[src/rtl/div_unit.sv]
// rtl/div_unit.sv - sequential signed restoring divider (HI=remainder, LO=quotient)
// Optional DIV_UNSIGNED_EN adds the DivUnsigned port for divu.
module div_unit #(
    parameter int WIDTH = 32
) (
    input  logic             clock,
    input  logic             reset,
    input  logic             DivStart,
`ifdef DIV_UNSIGNED_EN
    input  logic             DivUnsigned,
`endif
    input  logic [WIDTH-1:0] DivA,
    input  logic [WIDTH-1:0] DivB,
    output logic [WIDTH-1:0] DivHI,
    output logic [WIDTH-1:0] DivLO,
    output logic             DivBusy,
    output logic             DivDone,
    output logic             DivZero
);
    localparam int CW = $clog2(WIDTH) + 1;
    localparam logic [CW-1:0] LAST_STEP = CW'(WIDTH - 1);

    typedef enum logic [1:0] {IDLE, RUN, FIX, DONE} state_t;

    state_t           state_q, state_d;
    logic [WIDTH:0]   rem_q, rem_d;
    logic [WIDTH-1:0] quo_q, quo_d;
    logic [WIDTH-1:0] dvs_q, dvs_d;
    logic [CW-1:0]    cnt_q, cnt_d;
    logic             qsign_q, qsign_d;
    logic             rsign_q, rsign_d;
    logic [WIDTH-1:0] hi_q, hi_d;
    logic [WIDTH-1:0] lo_q, lo_d;
    logic             zero_q, zero_d;

    logic             signed_op;
    logic [WIDTH-1:0] a_mag, b_mag;
    logic [WIDTH:0]   rem_shift;
    logic [WIDTH-1:0] quo_shift;

`ifdef DIV_UNSIGNED_EN
    assign signed_op = ~DivUnsigned;
`else
    assign signed_op = 1'b1;
`endif

    // Two's-complement magnitude; -2^(WIDTH-1) maps to its own bit pattern as unsigned.
    assign a_mag = (signed_op && DivA[WIDTH-1]) ? (~DivA + 1'b1) : DivA;
    assign b_mag = (signed_op && DivB[WIDTH-1]) ? (~DivB + 1'b1) : DivB;

    assign rem_shift = {rem_q[WIDTH-1:0], quo_q[WIDTH-1]};
    assign quo_shift = {quo_q[WIDTH-2:0], 1'b0};

    always_comb begin
        state_d = state_q;
        rem_d   = rem_q;
        quo_d   = quo_q;
        dvs_d   = dvs_q;
        cnt_d   = cnt_q;
        qsign_d = qsign_q;
        rsign_d = rsign_q;
        hi_d    = hi_q;
        lo_d    = lo_q;
        zero_d  = zero_q;
        case (state_q)
            IDLE: begin
                if (DivStart) begin
                    if (DivB == '0) begin
                        zero_d  = 1'b1;
                        state_d = DONE;
                    end else begin
                        zero_d  = 1'b0;
                        rem_d   = '0;
                        quo_d   = a_mag;
                        dvs_d   = b_mag;
                        cnt_d   = '0;
                        qsign_d = signed_op & (DivA[WIDTH-1] ^ DivB[WIDTH-1]);
                        rsign_d = signed_op & DivA[WIDTH-1];
                        state_d = RUN;
                    end
                end
            end
            RUN: begin
                if (rem_shift >= {1'b0, dvs_q}) begin
                    rem_d = rem_shift - {1'b0, dvs_q};
                    quo_d = quo_shift | {{(WIDTH-1){1'b0}}, 1'b1};
                end else begin
                    rem_d = rem_shift;
                    quo_d = quo_shift;
                end
                cnt_d = cnt_q + 1'b1;
                if (cnt_q == LAST_STEP) begin
                    state_d = FIX;
                end
            end
            FIX: begin
                lo_d    = qsign_q ? (~quo_q + 1'b1) : quo_q;
                hi_d    = rsign_q ? (~rem_q[WIDTH-1:0] + 1'b1) : rem_q[WIDTH-1:0];
                state_d = DONE;
            end
            DONE: begin
                state_d = IDLE;
            end
            default: begin
                state_d = IDLE;
            end
        endcase
    end

    always_ff @(posedge clock) begin
        if (!reset) begin
            state_q <= IDLE;
            rem_q   <= '0;
            quo_q   <= '0;
            dvs_q   <= '0;
            cnt_q   <= '0;
            qsign_q <= 1'b0;
            rsign_q <= 1'b0;
            hi_q    <= '0;
            lo_q    <= '0;
            zero_q  <= 1'b0;
        end else begin
            state_q <= state_d;
            rem_q   <= rem_d;
            quo_q   <= quo_d;
            dvs_q   <= dvs_d;
            cnt_q   <= cnt_d;
            qsign_q <= qsign_d;
            rsign_q <= rsign_d;
            hi_q    <= hi_d;
            lo_q    <= lo_d;
            zero_q  <= zero_d;
        end
    end

    assign DivHI   = hi_q;
    assign DivLO   = lo_q;
    assign DivBusy = (state_q == RUN) || (state_q == FIX);
    assign DivDone = (state_q == DONE);
    assign DivZero = zero_q;

endmodule
[config.mk]
export PLATFORM = asap7
export DESIGN_NAME = div_unit
export DESIGN_NICKNAME = d
export VERILOG_FILES = /design/src/rtl/div_unit.sv
export SDC_FILE = /design/constraint.sdc
export NUM_CORES = 1
export LEC_CHECK = 0
export BUFFER_PORTS_ARGS = -buffer_cell BUFx2_ASAP7_75t_R
export CORE_MARGIN = 1.5
export CORE_UTILIZATION = 35
export CORNER = BC
export CTS_BUF_LIST = BUFx8_ASAP7_75t_R
export DETAILED_ROUTE_END_ITERATION = 16
export PLACE_DENSITY_LB_ADDON = 0.2
export SYNTH_ARGS = -nofsm -noshare
export SYNTH_HDL_FRONTEND = slang
export SYNTH_SLANG_ARGS = --single-unit
[constraint.sdc]
# times in ps, capacitances in fF
create_clock -name clock -period 520 [get_ports clock]
set_clock_uncertainty 15 [all_clocks]
set_input_delay 52 -clock clock [delete_from_list [all_inputs] [get_ports clock]]
set_output_delay 52 -clock clock [all_outputs]
set_load 10 [all_outputs]
Word-level counts from Yosys, hierarchy flattened
Cells that the tools add are included.
{"block": "totals", "regBits": 171, "latch_bits": 0, "ramBits": 0, "romBits": 0, "in_bits": 67, "output_inout_bits": 67, "wordCells": 58, "mem_count": 0}
{"block": "classes", "add_sub_neg": 6, "multipliers": 0, "n_div": 0, "magnitude_cmp": 1, "n_eq_ne": 7, "shift": 0, "mux": 20, "bitwise": 6, "n_reduce_logical": 8}
{"cell": "2-to-1 mux 32 bit", "n": 9}
{"cell": "adder 32 x 1 -> 32 bit, second input constant", "n": 4}
{"cell": "inverter 32 bit", "n": 4}
{"cell": "case mux 32 bit (2 select lines)", "n": 2}
{"cell": ">= comparator 33 x 32 -> 1 bit", "n": 1}
{"cell": "zero test 32 bit", "n": 1}
{"cell": "subtractor 32 bit", "n": 1}
{"cell": "2-to-1 mux 6 bit", "n": 2}
{"cell": "case mux 6 bit (2 select lines)", "n": 1}
{"cell": "case mux 2 bit (4 select lines)", "n": 1}
{"cell": "adder 6 x 1 -> 6 bit, second input constant", "n": 1}
{"cell": "== test 6 x 5 -> 1 bit, second input constant", "n": 1}
{"cell": "2-to-1 mux 2 bit", "n": 3}
{"cell": "inequality test 2 bit, second input constant", "n": 3}
{"cell": "AND reduction 3 bit", "n": 2}
{"cell": "== test 2 bit, second input constant", "n": 2}
{"cell": "AND reduction 2 bit", "n": 2}
{"cell": "== test 2 x 1 -> 1 bit, second input constant", "n": 1}
{"cell": "zero test 2 bit", "n": 1}
{"cell": "2-to-1 mux 1 bit", "n": 2}
{"cell": "nonzero test 2 bit", "n": 1}
{"cell": "logical OR 1 bit", "n": 1}
{"cell": "inverter 1 bit", "n": 1}
{"cell": "XOR 1 bit", "n": 1}

Logic depth before layout (Yosys ltp)
Gate-level depths: netlist of the first run.
{"block": "logic_depth", "word_depth": 6, "depth_mapped": 13, "ltp_nobuf": 13}

Least setup slack after synthesis of the first run
OpenSTA, ideal clock, no wires.
{"block": "synth_path", "kind": "input -> register", "start": "in DivA[4]", "end": "reg quo_q[31]", "setup_ps": 15.2, "arrival_ps": 358.2, "required_ps": 489.8, "slack_ps": 131.6, "cell_stages": 11, "path_buffers": 1, "path_cell_list": "OR5x1 > OR5x1 > OR5x1 > BUFx3 > OR4x1 > OR3x1 > OR4x1 > OR4x1 > OA211x2 > INVx1 > OA211x2"}
{"block": "synth_between", "elab_chain_cells": 6}
{"item": "from (decl)", "line_no": "12", "source": "input logic [WIDTH-1:0] DivA,"}
{"item": "inverter 32 bit", "line_no": "48", "source": "assign a_mag = (signed_op && DivA[WIDTH-1]) ? (~DivA + 1'b1) : DivA;"}
{"item": "adder 32 x 1 -> 32 bit", "line_no": "48"}
{"item": "2-to-1 mux 32 bit", "line_no": "48"}
{"item": "2-to-1 mux 32 bit", "line_no": "68", "source": "if (DivB == '0) begin"}
{"item": "2-to-1 mux 32 bit", "line_no": "67", "source": "if (DivStart) begin"}
{"item": "case mux 32 bit (2 select lines)", "line_no": "65", "source": "case (state_q)"}
{"item": "to (signal assigned)", "line_no": "125", "source": "quo_q <= quo_d;"}
{"item": "to (decl)", "line_no": "27", "source": "logic [WIDTH-1:0] quo_q, quo_d;"}
Every way passes these cells. The select of a mux whose other input is x is not followed.
A chain may end at the register's enable or synchronous reset.

Worst setup path in the final report of the first run
{"block": "layout_path", "start": "in DivB[3]", "end": "reg quo_q[21]"}
{"block": "layout_between", "elab_chain_cells": 3}
{"item": "from (decl)", "line_no": "13", "source": "input logic [WIDTH-1:0] DivB,"}
{"item": "zero test 32 bit", "line_no": "68"}
{"item": "inequality test 2 bit (no line)"}
{"item": "AND reduction 3 bit (no line)"}
Every way passes these cells.

==> results of run 1 <==
## cell type report
cell class              count  area [sq um]  share of cell area [%]
repair buffers            147          11.1                    5.50
clock inverters            14          2.23                    1.11
clock buffers              18          3.15                    1.56
multi-input cells        1113           123                    61.0
flip-flops and latches    171          49.9                    24.7
inverters                 167          7.30                    3.62
well taps                 170          4.96                    2.46
## state kept, by name, indices dropped and copies added, names as in the netlist
register,count
DivHI,32
DivLO,32
DivZero,1
cnt_q,6
dvs_q,32
qsign_q,1
quo_q,32
rem_q,32
rsign_q,1
state_q,2
## stage by stage
step / setup slack, ps / total power [mW] / hold slack, ps / instances / utilization (%)
detailed placement: 50.0 / 2.39 / 32.2 / 1767 / 36.9
CTS: 113 / 2.77 / 2.52 / 1799 / 37.9
floorplan: 132 / 2.20 / 28.1 / 1558 / -
global placement: 51.4 / 2.39 / 32.2 / 1767 / 36.9
global route: 94.1 / 2.86 / 1.62 / 1800 / 37.9
finish: 99.5 / 2.77 / 4.46 / 1800 / 37.9
## logic make-up (layout without fill, tap and decap cells)
family | Yosys count | after routing | share of synthesized area, %
buffers and inverters | 274 | 346 | 8.11
XOR/XNOR | 175 | 175 | 14.9
AND/OR/NAND/NOR | 428 | 428 | 20.6
adder cells (fa/ha/maj) | 20 | 20 | 1.43
flip-flops | 171 | 171 | 26.5
AO/OA/AOI/OAI | 490 | 490 | 28.5
## critical path: stages
cell and delay (ps):
BUFx2 13, OR5x1 41, OR5x1 46, OR5x1 50, OR4x1 37, OR2x2 24
OR3x2 43, AO21x1 24, BUFx3 25, OA211x2 47, AO21x1 16, AND2x2 14
## per-layer routing
layer | share of wire [%] | vias up
M2 | 42 | 8045
M3 | 47 | 681
M5 | 3.1 | 0
M7 | 0 | -
M1 | - | 5553
M4 | 7.2 | 114
M6 | 0 | 0
## path summary, 6_finish.rpt
check                              start                     end  slack (ps)  depth (start not counted)
setup / recovery                 DivB[3]  quo_q[21]$_SDFFE_PN0P_         100                         12
hold / removal                  DivB[11]  dvs_q[11]$_SDFFE_PN0P_           4                          3
setup reg to reg  rem_q[20]$_SDFFE_PN0P_  rem_q[28]$_SDFFE_PN0P_         123                         10
hold reg to reg    dvs_q[9]$_SDFFE_PN0P_   dvs_q[9]$_SDFFE_PN0P_          32                          1
## report_power, final
part	switching [mW]	leakage (nW)	internal (mW)
Sequential	0.0881	27.9	0.566
Combinational	0.780	114	0.940
Clock	0.216	3.83	0.177
## placed cells by master, fill, tap and decap left out, types with 36 or more instances in the layout
master    count
OA211x2     120
OA21x2       84
AND3x1       68
INVx1       169
AND2x2      117
BUFx2       134
DFFHQNx1    171
AO32x1       46
NAND2x1      85
AO21x1      156
OR3x1        59
XOR2x2       36
XNOR2x2     139
==> metrics, run 1 <==
status finished clean; Vias/cell 8.00; fillers 2663; asr flop ratio synth 0%; GRT Util Overall 8.37%; Area growth, synth to finish 7.15%; DRC 0; Setup Crit Path Kind input port to flop; Avg WL per Cell 2.69 um; setup bufs post-CTS 0; Setup violations, final 0; die area 686 sq um; CTS tree built; DIE HEIGHT 26.2 um; largest net degree at the start of global routing 131; placed cell areas 196 sq um; Slew Limit Headroom 22.1%; Fin. Hold Viols 0; Cell Pwr Density 13700 nW/um^2; port buffer count 133; grt total ovfl 0; # diodes 0; top post-synthesis cells by count DFFHQNx1, INVx1, AO21x1, XNOR2x2, OA211x2; GP Congestion 0.588; Mean Syn Cell Area 0.121 sq um; vias in the first global route 12800; wl on M2 2.05 mm; ys flop type DFFHQNx1; GRT M4 Usage 1.93%; clk buf depth 2; routed vias 14400; area share of the leading cell type in the synthesized netlist 26.5%; Unique masters post-synth 38; share of layout cells above drive strength 1 44.2%; fin. max-slew vios 0; M3 wire length 2.29 mm; RSZ-0062 raised after global routing false; FF+latch count, synth 171; Mapped Cells 1558; Sink Count 171; Req. time, crit path 553 ps; # IOs 134; Critical Path End Type flop; site row count 85; DRT Wirelength 4.84 mm; Hold Path Class input port to flop; Floorplan Core Area 532 sq um; CTS clock-pin slew for the worst setup and hold paths 14 ps; f_max 2380 MHz; PostCTS Resize Cnt 0; setup TNS 0 ps; WL M4 346 um; M3 Resource Use GR 16.5%; Final Instance Area 202 sq um; main area contributors after synthesis DFFHQNx1, XNOR2x2, OA211x2; grt peak-use layer M2; leading area contributor after synthesis DFFHQNx1; Die W 26.2 um; fin nets 1685; post-route ant nets 0; Initial Utilization 35.4%; minimum clock period 420 ps; max cap viols 0; Iteration-0 DRC Markers 301; Slew @ Worst Pin 249 ps; M2 usage 20.1%; Clk Latency, worst-skew pair 57 ps; Yosys warning count 1; first-pass GRT wire length 7.16 mm; H-tree lvl count 4; syn nets 1626; 1st-pass router iterations 4; Post-CTS Hold Buffers 0; VDD IR-drop max 4.15 mV; Critical Path Start Type input port; Leak 146 nW; period utilization 80.9%; Netlist Area Pre-Place 188 sq um; CP max FO 38; dpl hpwl 3.61 mm; total CTS buffers 17; most frequent cell after synthesis DFFHQNx1; sequential share of the synthesized area 26.5%; crit path DAT 454 ps; Root Driver BUFx8
Note: power is estimated with default switching activity, not from simulation.
==> run 2, diff against run 1 <==
==> constraint.sdc (replaced) <==
# times in ps, capacitances in fF
create_clock -name clock -period 435 [get_ports clock]
set_clock_uncertainty 15 [all_clocks]
set_input_delay 43.5 -clock clock [delete_from_list [all_inputs] [get_ports clock]]
set_output_delay 43.5 -clock clock [all_outputs]
set_load 10 [all_outputs]
==> metrics, run 2 (synthesis gave the netlist of run 1 again) <==
Leak 150 nW (was 146 nW); DRC 0 (unchanged); CP max FO 29 (was 38); hold_ws 6.04 ps (was 4.46 ps); Critical Path End Type flop (unchanged); Logic pwr share 63.4% (was 62.2%); routed vias 14500 (was 14400); Area growth, synth to finish 8.32% (was 7.15%); Clk Latency, worst-skew pair 54 ps (was 57 ps); Avg WL per Cell 2.70 um (was 2.69 um); Worst Hold Depth 3 (unchanged); GRT Util Overall 8.56% (was 8.37%); # diodes 0 (unchanged); wl on M2 2.11 mm (was 2.05 mm); placed cell areas 199 sq um (was 196 sq um); 1st-pass router iterations 4 (unchanged); fin nets 1720 (was 1685); status finished clean (unchanged); period utilization 89.1%; CTS clock-pin slew for the worst setup and hold paths 16 ps (was 14 ps); GP Congestion 0.578 (was 0.588); VDD IR-drop max 4.97 mV (was 4.15 mV); Slew Limit Headroom 55.6% (was 22.1%); Vias/cell 7.91 (was 8.00); grt total ovfl 0 (unchanged); Cell Pwr Density 16300 nW/um^2 (was 13700 nW/um^2); port buffer count 133 (unchanged); Root Driver BUFx8 (unchanged); most frequent cells in the layout DFFHQNx1, INVx1, AO21x1 (unchanged); f_max 2580 MHz; WL M4 327 um (was 346 um); count of non-filler cells in the finished layout 1834 (was 1800); CTS tree built (unchanged); clock share of power 13.7% (was 14.2%); max cap viols 0 (unchanged); DRT Wirelength 4.95 mm (was 4.84 mm); Sink Count 171 (unchanged); Setup violations, final 0 (unchanged); first-pass GRT wire length 7.31 mm (was 7.16 mm); post-route ant nets 0 (unchanged); final core utilization 38.3% (was 37.9%); M3 wire length 2.39 mm (was 2.29 mm); Die W 26.2 um (unchanged); Slew @ Worst Pin 142 ps (was 249 ps); Critical Path Start Type flop (was input port); # IOs 134 (unchanged); Int Pwr 2.03 mW (was 1.68 mW); RSZ-0062 raised after global routing false (unchanged); Reg2Reg Launch Point rem_q[21]$_SDFFE_PN0P_ (was rem_q[20]$_SDFFE_PN0P_); RR Endpoint rem_q[28]$_SDFFE_PN0P_ (unchanged); Power Total 3.32 mW (was 2.77 mW); post-route setup slack 47.5 ps (was 99.5 ps); dpl hpwl 3.81 mm (was 3.61 mm); Initial Utilization 35.4% (unchanged); die area 686 sq um (unchanged); minimum clock period 388 ps; Iteration-0 DRC Markers 310 (was 301); Placement Setup Slack 8.06 ps (was 50.0 ps); Fin. Hold Viols 0 (unchanged); fin. max-slew vios 0 (unchanged); Placed Instances 1798 (was 1767); most common cell after layout, fill and taps aside DFFHQNx1 (unchanged); DIE HEIGHT 26.2 um (unchanged); vias in the first global route 12900 (was 12800); clk buf depth 2 (unchanged); H-tree lvl count 4 (unchanged); reg2reg path depth 10 (unchanged); Flop pwr share 22.9% (was 23.6%); reg-to-reg slack, setup 47 ps (was 123 ps); Sw Ratio 39.0% (was 39.2%); Setup Crit Path Kind flop to flop (was input port to flop); Hold Path Class input port to flop (unchanged); total CTS buffers 17 (unchanged); Floorplan Core Area 532 sq um (unchanged); setup bufs post-CTS 0 (unchanged); Hold Crit Start DivB[25] (was DivB[11]); largest net degree at the start of global routing 46 (was 131); hold endpoint dvs_q[25]$_SDFFE_PN0P_ (was dvs_q[11]$_SDFFE_PN0P_); site row count 85 (unchanged); share of layout cells above drive strength 1 45.5% (was 44.2%); Req. time, crit path 471 ps (was 553 ps); Final Instance Area 204 sq um (was 202 sq um); crit path DAT 423 ps (was 454 ps); setup TNS 0 ps (unchanged); switching pwr 1.30 mW (was 1.08 mW)
run 2: worst max-delay path by stage:
| stage | startpoint | end | cells past startpoint |
|---|---|---|---|
| floorplan | DivA[4] | quo_q[31]$_SDFFE_PN0P_ | 11 |
| global placement | DivB[3] | cnt_q[1]$_SDFFE_PN0P_ | 13 |
| detailed placement | DivB[3] | cnt_q[1]$_SDFFE_PN0P_ | 13 |
| CTS | rem_q[21]$_SDFFE_PN0P_ | rem_q[28]$_SDFFE_PN0P_ | 10 |
| global route | rem_q[21]$_SDFFE_PN0P_ | rem_q[28]$_SDFFE_PN0P_ | 10 |
| finish | rem_q[21]$_SDFFE_PN0P_ | rem_q[28]$_SDFFE_PN0P_ | 10 |
run 2: area by class of cell:
type                    instances  area (sq um)
inverters                     167          7.30
well taps                     170          4.96
multi-input cells            1113           123
fillers                      2724           328
flip-flops and latches        171          49.9
clock inverters                13          1.37
clock buffers                  18          3.15
repair buffers                182          14.1
run 2: critical path, stage by stage (launching register included):
cell      delay [ps]
DFFHQNx1          56
XNOR2x2           30
AND4x1            31
AND4x1            38
AND4x1            30
AOI211x1          12
OAI21x1           26
OR2x2             56
AND3x1            33
XNOR2x2           25
AO32x1            22
run 2: power groups by stage:
stage / registers (mW) / logic (mW) / clock network [mW]
after global placement: 0.784 / 2.09 / 0
after floorplan: 0.745 / 1.88 / 0
after detailed placement: 0.783 / 2.10 / 0
after global routing: 0.768 / 2.18 / 0.476
after CTS: 0.763 / 2.10 / 0.460
final: 0.763 / 2.11 / 0.455
run 2: what timing repair did:
item / in CTS / in global routing
endpoints found under the hold margin: 5 / 0
gates resized for setup: 0 / 0
hold buffers: 5 / 0
run 2: per-layer routing:
layer	vias to the layer above	track usage, %
M6	0	0
M3	688	17.2
M4	112	1.68
M5	2	1.86
M2	8092	20.7
M7	-	0
M1	5621	-
==> run 3, diff against run 2 <==
--- a/config.mk
+++ b/config.mk
@@ -7,7 +7,7 @@
 export LEC_CHECK = 0
 export BUFFER_PORTS_ARGS = -buffer_cell BUFx2_ASAP7_75t_R
 export CORE_MARGIN = 1.5
-export CORE_UTILIZATION = 35
+export CORE_UTILIZATION = 55
 export CORNER = BC
 export CTS_BUF_LIST = BUFx8_ASAP7_75t_R
 export DETAILED_ROUTE_END_ITERATION = 16
==> metrics, run 3 (synthesis gave the netlist of run 1 again) <==
status finished clean (unchanged); most common cell after layout, fill and taps aside DFFHQNx1 (unchanged); switching pwr 1.28 mW (was 1.30 mW); Avg WL per Cell 2.52 um (was 2.70 um); Placed Instances 1749 (was 1798); DIE HEIGHT 21.5 um (was 26.2 um); Hold Crit Start DivB[11] (was DivB[25]); Flop pwr share 23.4% (was 22.9%); CTS clock-pin slew for the worst setup and hold paths 15 ps (was 16 ps); Final Instance Area 202 sq um (was 204 sq um); f_max 2580 MHz (about the same); DRC 0 (unchanged); DRT Wirelength 4.50 mm (was 4.95 mm); Leak 148 nW (was 150 nW); Placement Setup Slack 14.0 ps (was 8.06 ps); site row count 68 (was 85); vias in the first global route 12800 (was 12900); crit path from rem_q[16]$_SDFFE_PN0P_ (was rem_q[21]$_SDFFE_PN0P_); Die W 21.5 um (was 26.2 um); crit path DAT 421 ps (was 423 ps); Top Layer Used M5; first-pass GRT wire length 6.88 mm (was 7.31 mm); port buffer count 133 (unchanged); largest net degree at the start of global routing 55 (was 46); most frequent cells in the layout DFFHQNx1, INVx1, AO21x1 (unchanged); Setup Crit Path Kind flop to flop (unchanged); GRT Util Overall 11.6% (was 8.56%); Vias/cell 8.25 (was 7.91); GP Congestion 0.603 (was 0.578); share of layout cells above drive strength 1 44.9% (was 45.5%); Initial Utilization 55.5% (was 35.4%); placed cell areas 197 sq um (was 199 sq um); # IOs 134 (unchanged); Iteration-0 DRC Markers 358 (was 310); setup TNS 0 ps (unchanged); post-route ant nets 0 (unchanged); Critical Path End Type flop (unchanged); minimum clock period 387 ps (was 388 ps); Root Driver BUFx8 (unchanged); Req. time, crit path 469 ps (was 471 ps); Reg2Reg Launch Point rem_q[16]$_SDFFE_PN0P_ (was rem_q[21]$_SDFFE_PN0P_); die area 462 sq um (was 686 sq um); Clk Latency, worst-skew pair 52 ps (was 54 ps); Slew Limit Headroom 28.5% (was 55.6%); Area growth, synth to finish 7.49% (was 8.32%); fin. max-slew vios 0 (unchanged); total CTS buffers 17 (unchanged); M3 wire length 2.11 mm (was 2.39 mm); Int Pwr 2.03 mW (about the same); dpl hpwl 3.42 mm (was 3.81 mm); clk buf depth 2 (unchanged); Sw Ratio 38.7% (was 39.0%); Floorplan Core Area 339 sq um (was 532 sq um); max cap viols 0 (unchanged); routed vias 14700 (was 14500); Sink Count 171 (unchanged); CTS tree built (unchanged); wl on M2 1.81 mm (was 2.11 mm); H-tree lvl count 4 (unchanged); count of non-filler cells in the finished layout 1784 (was 1834); clock share of power 14.4% (was 13.7%); fillers 1919 (was 2724); Fin. Hold Viols 0 (unchanged); post-route setup slack 47.6 ps (was 47.5 ps); CP max FO 30 (was 29); fin nets 1703 (was 1720); Hold Path Class input port to flop (unchanged); reg-to-reg slack, setup 48 ps (was 47 ps); RSZ-0062 raised after global routing false (unchanged); period utilization 89.1% (about the same); Cell Pwr Density 16400 nW/um^2 (was 16300 nW/um^2); 1st-pass router iterations 4 (unchanged); Critical Path Start Type flop (unchanged); # diodes 0 (unchanged); Setup violations, final 0 (unchanged); WL M4 470 um (was 327 um); grt total ovfl 0 (unchanged); Logic pwr share 62.2% (was 63.4%); VDD IR-drop max 5.93 mV (was 4.97 mV); PostCTS Resize Cnt 0 (unchanged); Slew @ Worst Pin 229 ps (was 142 ps); hold_ws 3.39 ps (was 6.04 ps)
[run 3: layout make-up]
type / count / area, sq um / area share [%]
Sequential cell: 171 / 49.9 / 24.7
Clock buffer: 19 / 3.32 / 1.64
Inverter: 167 / 7.30 / 3.61
Clock inverter: 13 / 2.14 / 1.06
Multi-Input combinational cell: 1113 / 123 / 60.8
Timing Repair Buffer: 165 / 12.6 / 6.24
Tap cell: 136 / 3.97 / 1.96
[run 3: power by group through the flow]
stage          clock (mW)  combinational (mW)  sequential, mW
6_report            0.476                2.06           0.773
5_1_grt             0.493                2.13           0.777
4_1_cts             0.476                2.04           0.772
3_5_place_dp            0                2.04           0.793
3_3_place_gp            0                2.02           0.792
2_1_floorplan           0                1.88           0.745
[run 3: path summary, 6_finish.rpt]
kind,endpoint,cells after the start
max,rem_q[24]$_SDFFE_PN0P_,10
min,dvs_q[11]$_SDFFE_PN0P_,3
max reg2reg,rem_q[24]$_SDFFE_PN0P_,10
min reg2reg,dvs_q[9]$_SDFFE_PN0P_,1
[run 3: critical path, stage by stage (launching register included)]
cell and delay, ps:
DFFHQNx1 61, XNOR2x2 35, AND4x1 38, AND4x1 26, AND4x1 23, AOI211x1 11
OAI21x1 25, OR2x2 56, AND3x1 33, XNOR2x2 25, AO32x1 22
[run 3: repair_timing]
action | CTS | global route
setup buffers | 0 | 0
hold buffers | 2 | 1
hold endpoints to repair | 2 | 1
[run 3: routing by layer]
metal  track usage [%]  vias to the layer above
M7                   0                        -
M4                3.02                      100
M3                22.0                      928
M1                   -                     5588
M6                   0                        0
M2                29.2                     8099
M5                2.32                        0
[run 3: metrics by stage]
step	total power, mW	utilization [%]
after global placement	2.82	58.0
after floorplan	2.63	-
final	3.31	59.6
after global routing	3.40	59.6
after detailed placement	2.83	58.0
after CTS	3.29	59.6
